<file path="config.mk">
export PLATFORM = ihp-sg13g2
export DESIGN_NAME = key_matrix_scan
export DESIGN_NICKNAME = d
export VERILOG_FILES = /design/src/rtl/key_scan_pkg.sv /design/src/rtl/key_debounce.sv /design/src/rtl/key_matrix_scan.sv
export SDC_FILE = /design/constraint.sdc
export NUM_CORES = 1
export LEC_CHECK = 0
export BUFFER_PORTS_ARGS = -buffer_cell sg13g2_buf_2
export CAP_MARGIN = 5
export CORE_ASPECT_RATIO = 0.7
export CORE_MARGIN = 20
export CORE_UTILIZATION = 39
export DETAILED_ROUTE_END_ITERATION = 16
export HOLD_SLACK_MARGIN = 0.15
export PLACE_DENSITY = 0.66
export SYNTH_ARGS = -nofsm -noshare
export SYNTH_HDL_FRONTEND = slang
export SYNTH_SLANG_ARGS = --single-unit
export TNS_END_PERCENT = 5
</file>
<file path="constraint.sdc">
create_clock -name clk -period 3.4 [get_ports clk]
set_input_delay 0.17 -clock clk [delete_from_list [all_inputs] [get_ports clk]]
set_output_delay 0.17 -clock clk [all_outputs]
set_load 0.01 [all_outputs]
</file>
<file path="src/rtl/key_scan_pkg.sv">
// rtl/key_scan_pkg.sv - shared constants, width helper and event type for the key matrix scanner
package key_scan_pkg;

  // Smallest legal SCAN_INTERVAL: the 2-flop synchronizer needs time to settle after a column change
  localparam int MIN_SCAN_INTERVAL = 3;

  // Widest key index the event type can carry (up to 256 keys)
  localparam int MAX_KW = 8;

  // Bits needed to encode n distinct values, never less than 1
  function automatic int calc_kw(input int n);
    return (n <= 2) ? 1 : $clog2(n);
  endfunction

  typedef struct packed {
    logic [MAX_KW-1:0] code;
    logic              press;
  } key_evt_t;

endpackage

</file>
<file path="src/rtl/key_debounce.sv">
// rtl/key_debounce.sv - per-key debouncer, one sample per scan frame
module key_debounce
  import key_scan_pkg::*;
#(
  parameter int DEBOUNCE_SCANS = 4
) (
  input  logic clk,
  input  logic rst,
  input  logic sample,
  input  logic sample_en,
  output logic state
);

  localparam int CW = calc_kw(DEBOUNCE_SCANS + 1);

  logic          r_state;
  logic [CW-1:0] r_count;

  // Count consecutive disagreeing samples; toggle the debounced state once enough have been seen
  always_ff @(posedge clk or posedge rst) begin
    if (rst) begin
      r_state <= 1'b0;
      r_count <= '0;
    end else if (sample_en) begin
      if (sample == r_state) begin
        r_count <= '0;
      end else if (r_count == CW'(DEBOUNCE_SCANS - 1)) begin
        r_state <= ~r_state;
        r_count <= '0;
      end else begin
        r_count <= r_count + 1'b1;
      end
    end
  end

  assign state = r_state;

endmodule

</file>
<file path="src/rtl/key_matrix_scan.sv">
// rtl/key_matrix_scan.sv - key matrix column scanner with debounce and event emitter (KEY_RELEASE_EVT_EN adds release events)
module key_matrix_scan
  import key_scan_pkg::*;
#(
  parameter int SCAN_INTERVAL  = 100_000,
  parameter int ROWS           = 4,
  parameter int COLS           = 4,
  parameter int DEBOUNCE_SCANS = 4,
  localparam int KW            = calc_kw(ROWS * COLS)
) (
  input  logic                 clk,
  input  logic                 rst,
  output logic [COLS-1:0]      key_col,
  input  logic [ROWS-1:0]      key_row,
  output logic [ROWS*COLS-1:0] keys,
  output logic                 evt_valid,
  input  logic                 evt_ready,
  output logic [KW-1:0]        evt_code,
  output logic                 evt_press,
  output logic                 evt_lost
);

  localparam int NK = ROWS * COLS;
  localparam int SW = calc_kw(SCAN_INTERVAL + 1);

  if (SCAN_INTERVAL < MIN_SCAN_INTERVAL) begin : g_bad_interval
    $error("key_matrix_scan: SCAN_INTERVAL below minimum");
  end

  logic [SW-1:0]   r_slot;
  logic [COLS-1:0] r_col;
  logic [ROWS-1:0] r_sync1;
  logic [ROWS-1:0] r_sync2;
  logic [NK-1:0]   r_keys_prev;
  logic [NK-1:0]   r_pend;
  logic            r_evt_valid;
  key_evt_t        r_evt;
  logic            r_lost;

  logic            w_sample_pt;
  logic [NK-1:0]   w_keys;
  logic [NK-1:0]   w_set;
  logic            w_load;
  logic [KW-1:0]   w_load_idx;
  logic [NK-1:0]   w_load_mask;
  logic            w_lost;

  assign w_sample_pt = (r_slot == SW'(SCAN_INTERVAL));

  // Slot counter: one column slot is SCAN_INTERVAL+1 cycles
  always_ff @(posedge clk or posedge rst) begin
    if (rst) begin
      r_slot <= '0;
    end else if (w_sample_pt) begin
      r_slot <= '0;
    end else begin
      r_slot <= r_slot + 1'b1;
    end
  end

  // One-hot column ring, advanced only after the current column has been sampled
  always_ff @(posedge clk or posedge rst) begin
    if (rst) begin
      r_col <= COLS'(1);
    end else if (w_sample_pt) begin
      r_col <= (r_col << 1) | (r_col >> (COLS - 1));
    end
  end

  // Two-flop synchronizer for the asynchronous row returns
  always_ff @(posedge clk or posedge rst) begin
    if (rst) begin
      r_sync1 <= '0;
      r_sync2 <= '0;
    end else begin
      r_sync1 <= key_row;
      r_sync2 <= r_sync1;
    end
  end

  // Key k lives in column k/ROWS, row k%ROWS; it is sampled only while its column is strobed
  for (genvar k = 0; k < NK; k++) begin : g_key
    key_debounce #(
      .DEBOUNCE_SCANS(DEBOUNCE_SCANS)
    ) u_deb (
      .clk      (clk),
      .rst      (rst),
      .sample   (r_sync2[k % ROWS]),
      .sample_en(w_sample_pt & r_col[k / ROWS]),
      .state    (w_keys[k])
    );
  end

  // Previous debounced state, used to find debounced edges
  always_ff @(posedge clk or posedge rst) begin
    if (rst) begin
      r_keys_prev <= '0;
    end else begin
      r_keys_prev <= w_keys;
    end
  end

  // Edge selection, lowest-index priority pick and merge detection
  always_comb begin
`ifdef KEY_RELEASE_EVT_EN
    w_set = w_keys ^ r_keys_prev;
`else
    w_set = w_keys & ~r_keys_prev;
`endif
    w_load     = ~r_evt_valid & (|r_pend);
    w_load_idx = '0;
    for (int i = NK - 1; i >= 0; i--) begin
      if (r_pend[i]) begin
        w_load_idx = KW'(i);
      end
    end
    w_load_mask = w_load ? (NK'(1) << w_load_idx) : '0;
    // A key just being loaded is free again, so a simultaneous edge re-arms it instead of merging
    w_lost = |(w_set & r_pend & ~w_load_mask);
  end

  // Pending mask and the one-cycle merge pulse
  always_ff @(posedge clk or posedge rst) begin
    if (rst) begin
      r_pend <= '0;
      r_lost <= 1'b0;
    end else begin
      r_pend <= (r_pend & ~w_load_mask) | w_set;
      r_lost <= w_lost;
    end
  end

  // Event register: load when idle, hold until accepted, then stay idle for at least one cycle
  always_ff @(posedge clk or posedge rst) begin
    if (rst) begin
      r_evt_valid <= 1'b0;
      r_evt       <= '0;
    end else if (r_evt_valid && evt_ready) begin
      r_evt_valid <= 1'b0;
    end else if (w_load) begin
      r_evt_valid <= 1'b1;
      r_evt.code  <= MAX_KW'(w_load_idx);
`ifdef KEY_RELEASE_EVT_EN
      r_evt.press <= w_keys[w_load_idx];
`else
      r_evt.press <= 1'b1;
`endif
    end
  end

  assign key_col   = r_col;
  assign keys      = w_keys;
  assign evt_valid = r_evt_valid;
  assign evt_code  = KW'(r_evt.code);
  assign evt_press = r_evt.press;
  assign evt_lost  = r_lost;

endmodule

</file>
Yosys cells after proc, flatten, opt, wreduce, memory -nomap -nowiden
Cells that the tools add are included.
{"block": "totals", "ff_bits": 132, "output_inout_bits": 27}
{"block": "classes", "addsub": 17, "eq_ne": 33, "shifts": 1, "mux": 52, "bitwise_logic": 47, "reduce_logical": 21}
{"cell": "$mux W3", "n": 32}
{"cell": "$and A16 B16 Y16", "n": 4}
{"cell": "$mux W4", "n": 16}
{"cell": "$add A3 B1 Y3 const B", "n": 16}
{"cell": "$eq A3 B2 Y1 const B", "n": 16}
{"cell": "$reduce_and A3 Y1", "n": 16}
{"cell": "$not A1 Y1", "n": 34}
{"cell": "$not A16 Y16", "n": 2}
{"cell": "$reduce_or A16 Y1", "n": 2}
{"cell": "$add A17 B1 Y17 const B", "n": 1}
{"cell": "$eq A17 B17 Y1 const B", "n": 1}
{"cell": "$mux W17", "n": 1}
{"cell": "$eq A1 B1 Y1", "n": 16}
{"cell": "$mux W16", "n": 1}
{"cell": "$or A16 B16 Y16", "n": 1}
{"cell": "$shl A1 B4 Y16 const A", "n": 1}
{"cell": "$and A1 B1 Y1", "n": 5}
{"cell": "$or A4 B1 Y4", "n": 1}
{"cell": "$mux W1", "n": 2}
{"cell": "$reduce_and A2 Y1", "n": 1}
{"cell": "$reduce_bool A2 Y1", "n": 1}
{"cell": "$logic_and A1 B1 Y1", "n": 1}

Logic depth before layout (Yosys ltp)
Gate-level depths: netlist of the first run.
{"block": "depth", "word_depth": 21, "ltp_mapped": 10}

Modules after synthesis
A second synthesis of the first run with hierarchy kept.
{"block": "unflattened", "cells_unflattened": 580, "area_unflattened_um2": 11004.3}
{"module": "key_debounce", "n_inst": 16, "cells_each": 18, "area_per_inst_um2": 346.6, "seq_area_each_um2": 196.0}
{"module": "key_matrix_scan", "n_inst": 1, "cells_each": 292, "area_per_inst_um2": 5459.5, "seq_area_each_um2": 3331.2}

Worst setup path after synthesis of the first run
OpenSTA, ideal clock, no wires.
{"block": "synth_path", "kind": "register -> register", "from": "register r_slot[0]", "to": "register r_slot[16]", "setup_ps": 120, "t_arrival_ps": 1303, "required_time_ps": 3280, "slack_ps": 1976, "stages_incl_launch_ff": 11, "path_buffers": 3, "path_cell_list": "dfrbpq_1 buf_8 and4_1 buf_4 nand4_1 nor4_2 and2_1 buf_8 nand4_1 xor2_1 nor2_2"}
{"block": "synth_via", "elab_chain_cells": 2, "elab_cells_between_ends": 3}
{"element": "from (decl)", "line": "key_matrix_scan.sv:30", "source": "logic [SW-1:0] r_slot;"}
{"element": "from (signal assigned)", "line": "key_matrix_scan.sv:57", "source": "r_slot <= r_slot + 1'b1;"}
{"element": "$add A17 B1 Y17 / $eq A17 B17 Y1 (equally long branches)", "line": "key_matrix_scan.sv:57, key_matrix_scan.sv:48"}
{"element": "$mux W17 *", "line": "key_matrix_scan.sv:54", "source": "end else if (w_sample_pt) begin"}
Mark *: on every way between the ends. The rest lies on a longest branch, timed or not.
A chain may end at the register's enable or synchronous reset.

Worst setup path in the final report of the first run
{"block": "layout_path", "from": "register r_slot[7]", "to": "register g_key[14].u_deb.r_count[1]"}
{"block": "layout_via", "elab_chain_cells": 2}
{"element": "$eq A17 B17 Y1", "line": "key_matrix_scan.sv:48", "source": "assign w_sample_pt = (r_slot == SW'(SCAN_INTERVAL));"}
{"element": "$and A1 B1 Y1", "line": "key_matrix_scan.sv:89", "source": ".sample_en(w_sample_pt & r_col[k / ROWS]),"}
{"element": "to (signal assigned)", "line": "key_debounce.sv:31", "source": "r_count <= r_count + 1'b1;"}
{"element": "to (decl)", "line": "key_debounce.sv:17", "source": "logic [CW-1:0] r_count;"}
Every way passes these cells.

==> results.yml, run 1 <==
status:
  status: "complete, but fails checks"
  violations: "fanout limit"
timing:
  hold_viol: 0
  slew_violations: 0
  drv_fanout: 1
  finalSetupViolations: 0
  hold_ws_ns: 0.191
  final.period_utilization_pct: 51.6
  fin_skew_ns: 0.00637
  slew_headroom_pct: 84.4
  worst_slack_ns: 1.64
  finalCriticalPeriod_ns: 1.76
  worstMarginPinSlew_ns: 0.390
  max_freq_mhz: 570
  fin_tns_setup_ns: 0
  rsz0062_at_grt: "false"
logic_synthesis:
  ys_ff_latch: 132
  synth_cell_types: 34
  syn-num-nets: 615
  syn_area_mm2: 0.0113
  synth_seq_area_share_pct: 57.5
  ys_warn_count: 1
  syn_inst: 608
  syn_area_per_cell_um2: 18.5
  ys.flop_type: "dfrbpq_1"
floorplan:
  die_h_um: 182
  row_count: 36
  coreArea_mm2: 0.0276
  die_x_um: 243
  die-area_mm2: 0.0443
  tap_cells: 0
  ios: 34
  start_util_pct: 40.8
global_routing:
  grt_max_degree: 17
  antenna_found_initial: 0
  grt_overflow: 0
  grt_pass1_vias: 4571
  grt_pass1_wl_um: 29000
  grt_usage_pct: 5.54
clocking:
  cts_buffers: 49
  postCtsSetupRepairBufs: 0
  cts_tree: "done"
  clkTransAtPathRegs_ns: 0.02
  cts.sinks: 132
  cts_resized: 0
  cts_root_buf: "buf_8"
  cts-htree-levels: 5
  cts_hold_buf: 6
  clk_latency_ns: 0.36
  clk_path_buf_depth: 3
route:
  viasPerCell: 6.23
  wire_per_inst_um: 26.1
  ant_nets: 0
  first_pass_iters: 4
  drt-total-wl_um: 18000
  initialDrtViolationCount: 279
  drc: 0
  route.vias.total: 4305
worst_setup_path:
  cp.required_ns: 3.63
  worstPathArrival_ns: 1.99
  critPathLaunchType: "flop"
  cp_max_fo: 8
  endpoint_kind: "flop"
  worstSetupPathType: "reg2reg"
layout:
  area_growth_pct: 14.8
  fin_nets: 696
  layout_commonest_cell: "dfrbpq_1"
  n_fill_cell: 1551
  layout_common_cells: "132 x dfrbpq_1, 83 x o21ai_1, 53 x nand2_1, 36 x buf_1"
  drive_gt1_share_pct: 15.3
  diodes: 0
pwr:
  ir_drop_mv: 5.84
  p_leak_nw: 1000
  total_power_mw: 4.10
  powerDensity_mw_per_mm2: 318
placement:
  place_ws_ns: 1.63
  gp_congestion: 0.466
  dp_hpwl_um: 13100
  portBuffers: 33
hold_path:
  hold_path.class: "reg2reg"
run:
  drv_cap: 0
[cells by family (layout without fill, tap and decap cells)]
logic type / count (synthesis) / after routing / synth area share (%)
flops: 132 / 132 / 57.5
mux: 17 / 17 / 2.74
buf+inv: 77 / 160 / 6.26
simple gates: 234 / 234 / 19.5
xor+xnor: 31 / 31 / 4.00
compound gates: 117 / 117 / 10.0
[registers in the layout (all words and copies together), names as in the netlist]
register and flops:
evt_code 4, r_pend 16, r_sync2 4, evt_valid 1, evt_lost 1, evt_press 1, r_sync1 4, g_key.u_deb.state 16
r_slot 17, key_col 4, g_key.u_deb.r_count 48, r_keys_prev 16
[routing by layer]
metal / vias to the layer above / GRT usage, % / wire length (µm)
Metal5: - / 0 / 0
Metal4: 0 / 0 / 380
Metal1: 2292 / - / -
Metal2: 1947 / 13.1 / 9390
Metal3: 66 / 9.43 / 8230
[cell usage after synthesis, types with 12 or more instances]
cell type	n	area, µm²
nand2_1	53	385
buf_1	24	174
or2_1	18	163
buf_4	12	174
inv_1	31	169
mux2_1	17	308
o21ai_1	83	753
nor2_1	35	254
nor2b_1	29	263
xnor2_1	23	334
a21oi_1	13	118
a21o_1	13	165
dfrbpq_1	132	6470
nand2b_1	27	245
nand3_1	12	109
[critical path: stages (launching register included)]
cell and delay [ns]:
dfrbpq_1 0.19, inv_4 0.04, nor4_2 0.14, nand4_1 0.21
nor4_2 0.28, nand2_1 0.29, buf_1 0.21, or2_1 0.16
o21ai_1 0.11
[final timing paths]
check / from / endpoint / slack [ns] / depth (start not counted)
worst max-delay path: r_slot[7]$_DFF_PP0_ / g_key[14].u_deb.r_count[1]$_DFFE_PP0P_ / 1.64 / 8
worst min-delay path: r_sync1[1]$_DFF_PP0_ / r_sync2[1]$_DFF_PP0_ / 0.19 / 0
worst max register to register: r_slot[7]$_DFF_PP0_ / g_key[14].u_deb.r_count[1]$_DFFE_PP0P_ / 1.64 / 8
worst min register to register: r_sync1[1]$_DFF_PP0_ / r_sync2[1]$_DFF_PP0_ / 0.19 / 0
max in group asynchronous: rst / evt_code[1]$_DFFE_PP0P_ / 1.98 / 7
min in group asynchronous: rst / g_key[6].u_deb.state$_DFFE_PP0P_ / 0.52 / 3
[cell type report]
cell class / count / area, µm² / share of cell area (%)
repair buffers: 75 / 659 / 5.10
clock inverters: 4 / 21.8 / 0.169
inverters: 32 / 180 / 1.39
multi-input cells: 399 / 4080 / 31.6
clock buffers: 49 / 1500 / 11.6
flip-flops and latches: 132 / 6470 / 50.1
[power breakdown]
| part | internal, mW | switching [mW] | total [mW] |
|---|---|---|---|
| logic | 0.0146 | 0.0291 | 0.0437 |
| registers | 2.10 | 0.00571 | 2.11 |
| clock network | 1.39 | 0.558 | 1.95 |
| total | 3.51 | 0.593 | 4.10 |
[stage by stage]
stage          utilization, %  cells  area, µm²
2_1_floorplan               -    608      11300
3_3_place_gp             41.0    632      11300
3_5_place_dp             41.0    632      11300
4_1_cts                  46.9    691      12900
5_1_grt                  46.9    691      12900
6_report                 46.9    691      12900
Power figures use the tool's default switching activity.
==> inputs of run 2 (changes only) <==
ABC_AREA = 1   (was unset)
PLACE_DENSITY = 0.68   (was 0.66)
clock period = 1.5 ns   (was 3.4 ns; I/O delays follow)
==> results.yml, run 2 <==
timing:
  finalCriticalPeriod_ns: 1.55
  slew_violations: 0
  slew_headroom_pct: 89.2
  drv_fanout: 1
  worst_slack_ns: -0.0505
  worstMarginPinSlew_ns: 0.271
  hold_viol: 0
  max_freq_mhz: 645
  final.period_utilization_pct: 103
  rsz0062_at_grt: "true"
  fin_skew_ns: 0.0105
  finalSetupViolations: 1
clocking:
  cts_buffers: 49
  cts-htree-levels: 5
  clk_path_buf_depth: 3
  clkTransAtPathRegs_ns: 0.02
  cts_tree: "done"
  cts.sinks: 132
  clk_latency_ns: 0.36
  cts_root_buf: "buf_8"
global_routing:
  antenna_found_initial: 0
  grt_pass1_wl_um: 28500
  grt_pass1_vias: 4569
  grt_max_degree: 17
  grt_usage_pct: 5.88
  grt_overflow: 0
pwr:
  powerDensity_mw_per_mm2: 717
  power_frac_comb_pct: 1.0
  clockPowerShare_pct: 47.6
  p_leak_nw: 894
  p_int_mw: 7.95
  p_sw_mw: 1.32
  ir_drop_mv: 10.3
  p_sw_share_pct: 14.3
  p_seq_share_pct: 51.4
logic_synthesis:
  synth_cell_types: 21
  synthTopCellsByArea: "dfrbpq_1 62%, a21oi_1 7.5%, nor2_1 4.4%, nand2_1 3.4%, nand3_1 3.0%"
  ys_ff_latch: 132
  synth_seq_area_share_pct: 62.4
  yosysMostFrequentCell: "dfrbpq_1"
  synth_common_cells: "132 x dfrbpq_1, 86 x a21oi_1, 63 x nor2_1"
  syn-num-nets: 584
  syn_area_mm2: 0.0104
  ys_warn_count: 1
  synth_area_leader_cell: "dfrbpq_1"
  syn_inst: 577
  syn_area_per_cell_um2: 18.0
  synth_top_area_share_pct: 62.4
  ys.flop_type: "dfrbpq_1"
status:
  status: "complete, but fails checks"
  violations: "fanout limit, setup timing"
layout:
  drive_gt1_share_pct: 21.3
  diodes: 0
  stdcell_area_mm2: 0.0129
  top_regs: "g_key.u_deb.r_count: 48 flops, r_slot: 17 flops"
  fin_nets: 736
  regMostFlops: "g_key.u_deb.r_count"
  largest_register_ffs: 48
  layout_common_cells: "126 x dfrbpq_1, 86 x a21oi_1, 72 x buf_1, 58 x nor2_1"
  layout_commonest_cell: "dfrbpq_1"
  area_growth_pct: 24.9
run:
  drv_cap: 0
route:
  ant_nets: 0
  route.vias.total: 4321
  drt-total-wl_um: 17900
  viasPerCell: 5.91
  initialDrtViolationCount: 179
  drc: 0
  wire_per_inst_um: 24.5
  first_pass_iters: 4
placement:
  place_area_mm2: 0.0110
  dp_hpwl_um: 13300
  gp_congestion: 0.472
  place_ws_ns: -0.0327
  portBuffers: 33
worst_setup_path:
  cpPeakStageDelay_ns: 0.20
  worst-path-buf-inv: 2
  cpLargestDelayFamily: "simple AND/OR/NAND/NOR gates"
  worstPathArrival_ns: 1.78
  path_cells: "inv_4 -> nand2_2 -> o21ai_1 -> nand3_1 -> nand3_1 -> nand3_1 -> nand3_1 -> nand2_2 -> buf_2 -> nor2_2 -> nand3_1 -> nand3_1 -> nand2_1 -> nor2_2 -> nand2_1 -> nor2_2 -> nand3_1"
  cp_max_fo: 4
  cp.required_ns: 1.73
  critPathMostFrequentCell: "nand3_1"
  critPathLaunchType: "flop"
  endpoint_kind: "flop"
  worstSetupPathType: "reg2reg"
  critPathSlowestCell: "dfrbpq_2"
  r2r_start: "r_pend[13]$_DFF_PP0_"
  crit_start: "r_pend[13]$_DFF_PP0_"
floorplan:
  die-area_mm2: 0.0414
  coreArea_mm2: 0.0257
  die_h_um: 176
  row_count: 35
  tap_cells: 0
  ios: 34
  start_util_pct: 40.3
  die_x_um: 235
hold_path:
  holdCritStartpoint: "key_row[0]"
  hold_path.class: "in2reg"
run 2: cell count changes after synthesis, sizes merged, moves of 7 or more:
cell    previous run  this run
o21ai             83         6
a21oi             13        87
nor2              38        69
nand2b            27         5
nand3             12        34
buf               45        25
or2               18         0
inv               32        49
mux2              17         0
xnor2             23         9
xor2               8        16
nor4              11         4
run 2: area by class of cell:
cell class | count | area (µm²)
clock buffer | 49 | 1500
clock inverter | 4 | 21.8
fill | 1404 | 12800
inverter | 49 | 296
multi-input combinational | 371 | 3560
sequential | 132 | 6480
timing repair buffer | 126 | 1090
run 2: per-layer routing:
metal   global-route usage, %  vias to the layer above  routed length [µm]
Metal1                      -                     2319                   -
Metal2                   13.4                     1930                8970
Metal3                   10.4                       72                8580
Metal4                 0.0961                        0                 374
Metal5                      0                        -                   0
run 2: what timing repair did:
action,in CTS,in global routing
pin swaps,0,10
endpoints found under the hold margin,7,1
gates resized for setup,2,45
setup buffers,5,6
endpoints found under the setup margin,2,47
hold buffers,6,1
run 2: logic make-up (layout without fill, tap and decap cells):
kind of cell | count (synthesis) | in the layout | synth area share (%)
simple gates | 238 | 238 | 19.6
flops | 132 | 132 | 62.4
buf+inv | 74 | 228 | 4.41
compound gates | 108 | 108 | 10.0
xor+xnor | 25 | 25 | 3.50
run 2: power groups by stage:
| stage | Combinational [mW] | Clock (mW) | Sequential, mW |
|---|---|---|---|
| CTS | 0.0942 | 4.46 | 4.77 |
| floorplan | 0.0532 | 0 | 4.80 |
| global route | 0.103 | 4.63 | 4.77 |
| finish | 0.0943 | 4.41 | 4.77 |
| detailed placement | 0.0838 | 0 | 4.81 |
| global placement | 0.0806 | 0 | 4.81 |
run 2: path summary, 6_finish.rpt:
path	slack (ns)	cells past startpoint	endpoint
setup / recovery	-0.05	17	evt_lost$_DFF_PP0_
hold / removal	0.18	2	r_sync1[0]$_DFF_PP0_
setup reg to reg	-0.05	17	evt_lost$_DFF_PP0_
hold reg to reg	0.19	0	r_sync2[0]$_DFF_PP0_
max in group asynchronous	0.58	5	r_slot[15]$_DFF_PP0_
min in group asynchronous	0.39	3	g_key[6].u_deb.r_count[0]$_DFFE_PP0P_
run 2: metrics by stage:
| step | power, mW | setup TNS [ns] | utilization [%] | hold WS (ns) | instances |
|---|---|---|---|---|---|
| 5_1_grt | 9.50 | -1.46 | 50.3 | 0.151 | 731 |
| 6_report | 9.28 | -0.0505 | 50.3 | 0.176 | 731 |
| 2_1_floorplan | 4.86 | 0 | - | 0.107 | 577 |
| 4_1_cts | 9.32 | -0.0248 | 49.4 | 0.156 | 724 |
| 3_5_place_dp | 4.89 | -0.0454 | 42.9 | 0.166 | 660 |
| 3_3_place_gp | 4.89 | -0.00306 | 42.9 | 0.166 | 660 |
==> inputs of run 3 (changes only) <==
ABC_AREA = 0   (was 1)
CORE_ASPECT_RATIO = 0.5   (was 0.7)
==> results.yml, run 3 (synthesis results as in run 1) <==
status:
  status: "complete, but fails checks"
  violations: "fanout limit"
global_routing:
  grt_pass1_vias: 4647
  antenna_found_initial: 0
  grt_overflow: 0
  grt_pass1_wl_um: 29300
  grt_usage_pct: 5.44
  grt_max_degree: 17
floorplan:
  ios: 34
  start_util_pct: 40.0
  die-area_mm2: 0.0449
  row_count: 31
  tap_cells: 0
  die_x_um: 280
  coreArea_mm2: 0.0281
  die_h_um: 160
pwr:
  total_power_mw: 9.32
  p_int_mw: 7.96
  power_frac_comb_pct: 1.2
  clockPowerShare_pct: 47.6
  p_sw_share_pct: 14.5
  ir_drop_mv: 7.05
  powerDensity_mw_per_mm2: 692
  p_leak_nw: 1010
  p_sw_mw: 1.35
  p_seq_share_pct: 51.2
route:
  initialDrtViolationCount: 279
  route.vias.total: 4591
  drc: 0
  dr_wl_metal3_um: 7940
  drt-total-wl_um: 18200
  wire_per_inst_um: 24.4
  wl_metal4_um: 621
  viasPerCell: 6.16
  first_pass_iters: 4
  wl_metal2_um: 9630
  ant_nets: 0
timing:
  max_freq_mhz: 695
  worst_slack_ns: 0.0610
  slew_headroom_pct: 87.3
  slew_violations: 0
  drv_fanout: 1
  final.period_utilization_pct: 95.9
  finalCriticalPeriod_ns: 1.44
  worstMarginPinSlew_ns: 0.318
  hold_viol: 0
  rsz0062_at_grt: "true"
  fin_skew_ns: 0.00642
  finalSetupViolations: 0
hold_path:
  holdCritStartpoint: "key_row[3]"
  whs_path_depth: 2
  whs_endpoint: "r_sync1[3]$_DFF_PP0_"
  hold_path.class: "in2reg"
worst_setup_path:
  cp.required_ns: 1.73
  critPathLaunchType: "flop"
  worstPathArrival_ns: 1.66
  worstSetupPathType: "reg2reg"
  critPathMostFrequentCell: "nand4_1"
  cpLargestDelayFamily: "compound AO/OA/AOI/OAI gates"
  cpPeakStageDelay_ns: 0.22
  worst-path-buf-inv: 1
  critPathSlowestCell: "nand4_1"
  cp_max_fo: 4
  path_cells: "buf_1 -> nor2_1 -> a221oi_1 -> o21ai_1 -> a21oi_1 -> nand4_1 -> nand3_1 -> nand4_1"
  r2r_setup_slack_ns: 0.06
  reg2reg_depth: 8
  r2r_end: "evt_lost$_DFF_PP0_"
  endpoint_kind: "flop"
  r2r_start: "r_pend[5]$_DFF_PP0_"
layout:
  area_growth_pct: 19.6
  top_regs: "g_key.u_deb.r_count: 48 flops, r_slot: 17 flops"
  layout_common_cells: "125 x dfrbpq_1, 83 x o21ai_1, 66 x buf_1, 52 x nand2_1, 48 x buf_2"
  diodes: 0
  largest_register_ffs: 48
  drive_gt1_share_pct: 19.1
  final_util_pct: 47.9
  layout_commonest_cell: "dfrbpq_1"
  fin_nets: 750
  stdcell_area_mm2: 0.0135
  stdcell_count: 745
  regMostFlops: "g_key.u_deb.r_count"
placement:
  place_inst: 677
  portBuffers: 33
  place_ws_ns: 0.00734
  gp_congestion: 0.456
  dp_hpwl_um: 13300
  place_area_mm2: 0.0117
clocking:
  cts_buffers: 49
  cts.sinks: 132
  cts-htree-levels: 5
  clk_path_buf_depth: 3
  cts_root_buf: "buf_8"
  cts_tree: "done"
  clkTransAtPathRegs_ns: 0.02
  clk_latency_ns: 0.37
run:
  drv_cap: 0
==> run 3: changes by cell type in the layout (fill, tap and decap cells not counted), sizes merged, moves of 18 or more <==
cell    previous run  this run
a21oi             87        13
nand2b             5        27
nand3             34        12
nor2              69        38
o21ai              6        83
or2                0        18
==> run 3: layout make-up <==
cell class	instances	area (µm²)
timing repair buffer	129	1170
fill	1581	14700
inverter	32	181
sequential	132	6480
clock inverter	4	21.8
multi-input combinational	399	4100
clock buffer	49	1500
==> run 3: metrics by stage <==
| stage | setup TNS, ns | hold WS, ns |
|---|---|---|
| 2_1_floorplan | 0 | 0.107 |
| 3_3_place_gp | 0 | 0.166 |
| 3_5_place_dp | 0 | 0.167 |
| 4_1_cts | 0 | 0.163 |
| 5_1_grt | -0.200 | 0.162 |
| 6_report | 0 | 0.176 |
==> run 3: worst reg2reg max path: cells and delay by family, from the launching register on <==
kind	cells	stage delay [ns]
buffers and inverters	1	0.11
flip-flops	1	0.20
AND/OR/NAND/NOR	4	0.49
AO/OA/AOI/OAI	3	0.51
==> run 3: worst max-delay path by stage <==
stage / start / to / slack [ns] / depth (start not counted)
final: r_pend[5]$_DFF_PP0_ / evt_lost$_DFF_PP0_ / 0.06 / 8
after detailed placement: r_slot[7]$_DFF_PP0_ / g_key[12].u_deb.state$_DFFE_PP0P_ / 0.007 / 9
after CTS: r_pend[5]$_DFF_PP0_ / evt_lost$_DFF_PP0_ / 0.005 / 8
after global routing: r_slot[12]$_DFF_PP0_ / g_key[9].u_deb.r_count[0]$_DFFE_PP0P_ / -0.04 / 8
after floorplan: rst / evt_code[0]$_DFFE_PP0P_ / 0.06 / 1
after global placement: r_pend[5]$_DFF_PP0_ / evt_lost$_DFF_PP0_ / 0.03 / 8
==> run 3: routing by layer <==
layer / GRT usage, % / up-vias / part of all wire (%)
Metal5: 0 / - / 0
Metal4: 0 / 0 / 3.4
Metal3: 8.68 / 83 / 44
Metal2: 13.6 / 2100 / 53
Metal1: - / 2408 / -
==> run 3: power groups by stage <==
stage / sequential [mW] / clock, mW / combinational, mW
after global placement: 4.81 / 0 / 0.0968
after floorplan: 4.80 / 0 / 0.0647
after global routing: 4.77 / 4.64 / 0.122
after detailed placement: 4.81 / 0 / 0.101
after CTS: 4.77 / 4.48 / 0.112
final: 4.77 / 4.44 / 0.109
==> run 3: what timing repair did <==
item | CTS | global route
gates cloned | 0 | 0
resized for setup | 0 | 23
endpoints found under the setup margin | 4 | 35
endpoints found under the hold margin | 14 | 0
setup buffers | 0 | 9
hold buffers | 6 | 0
pin swaps | 1 | 20
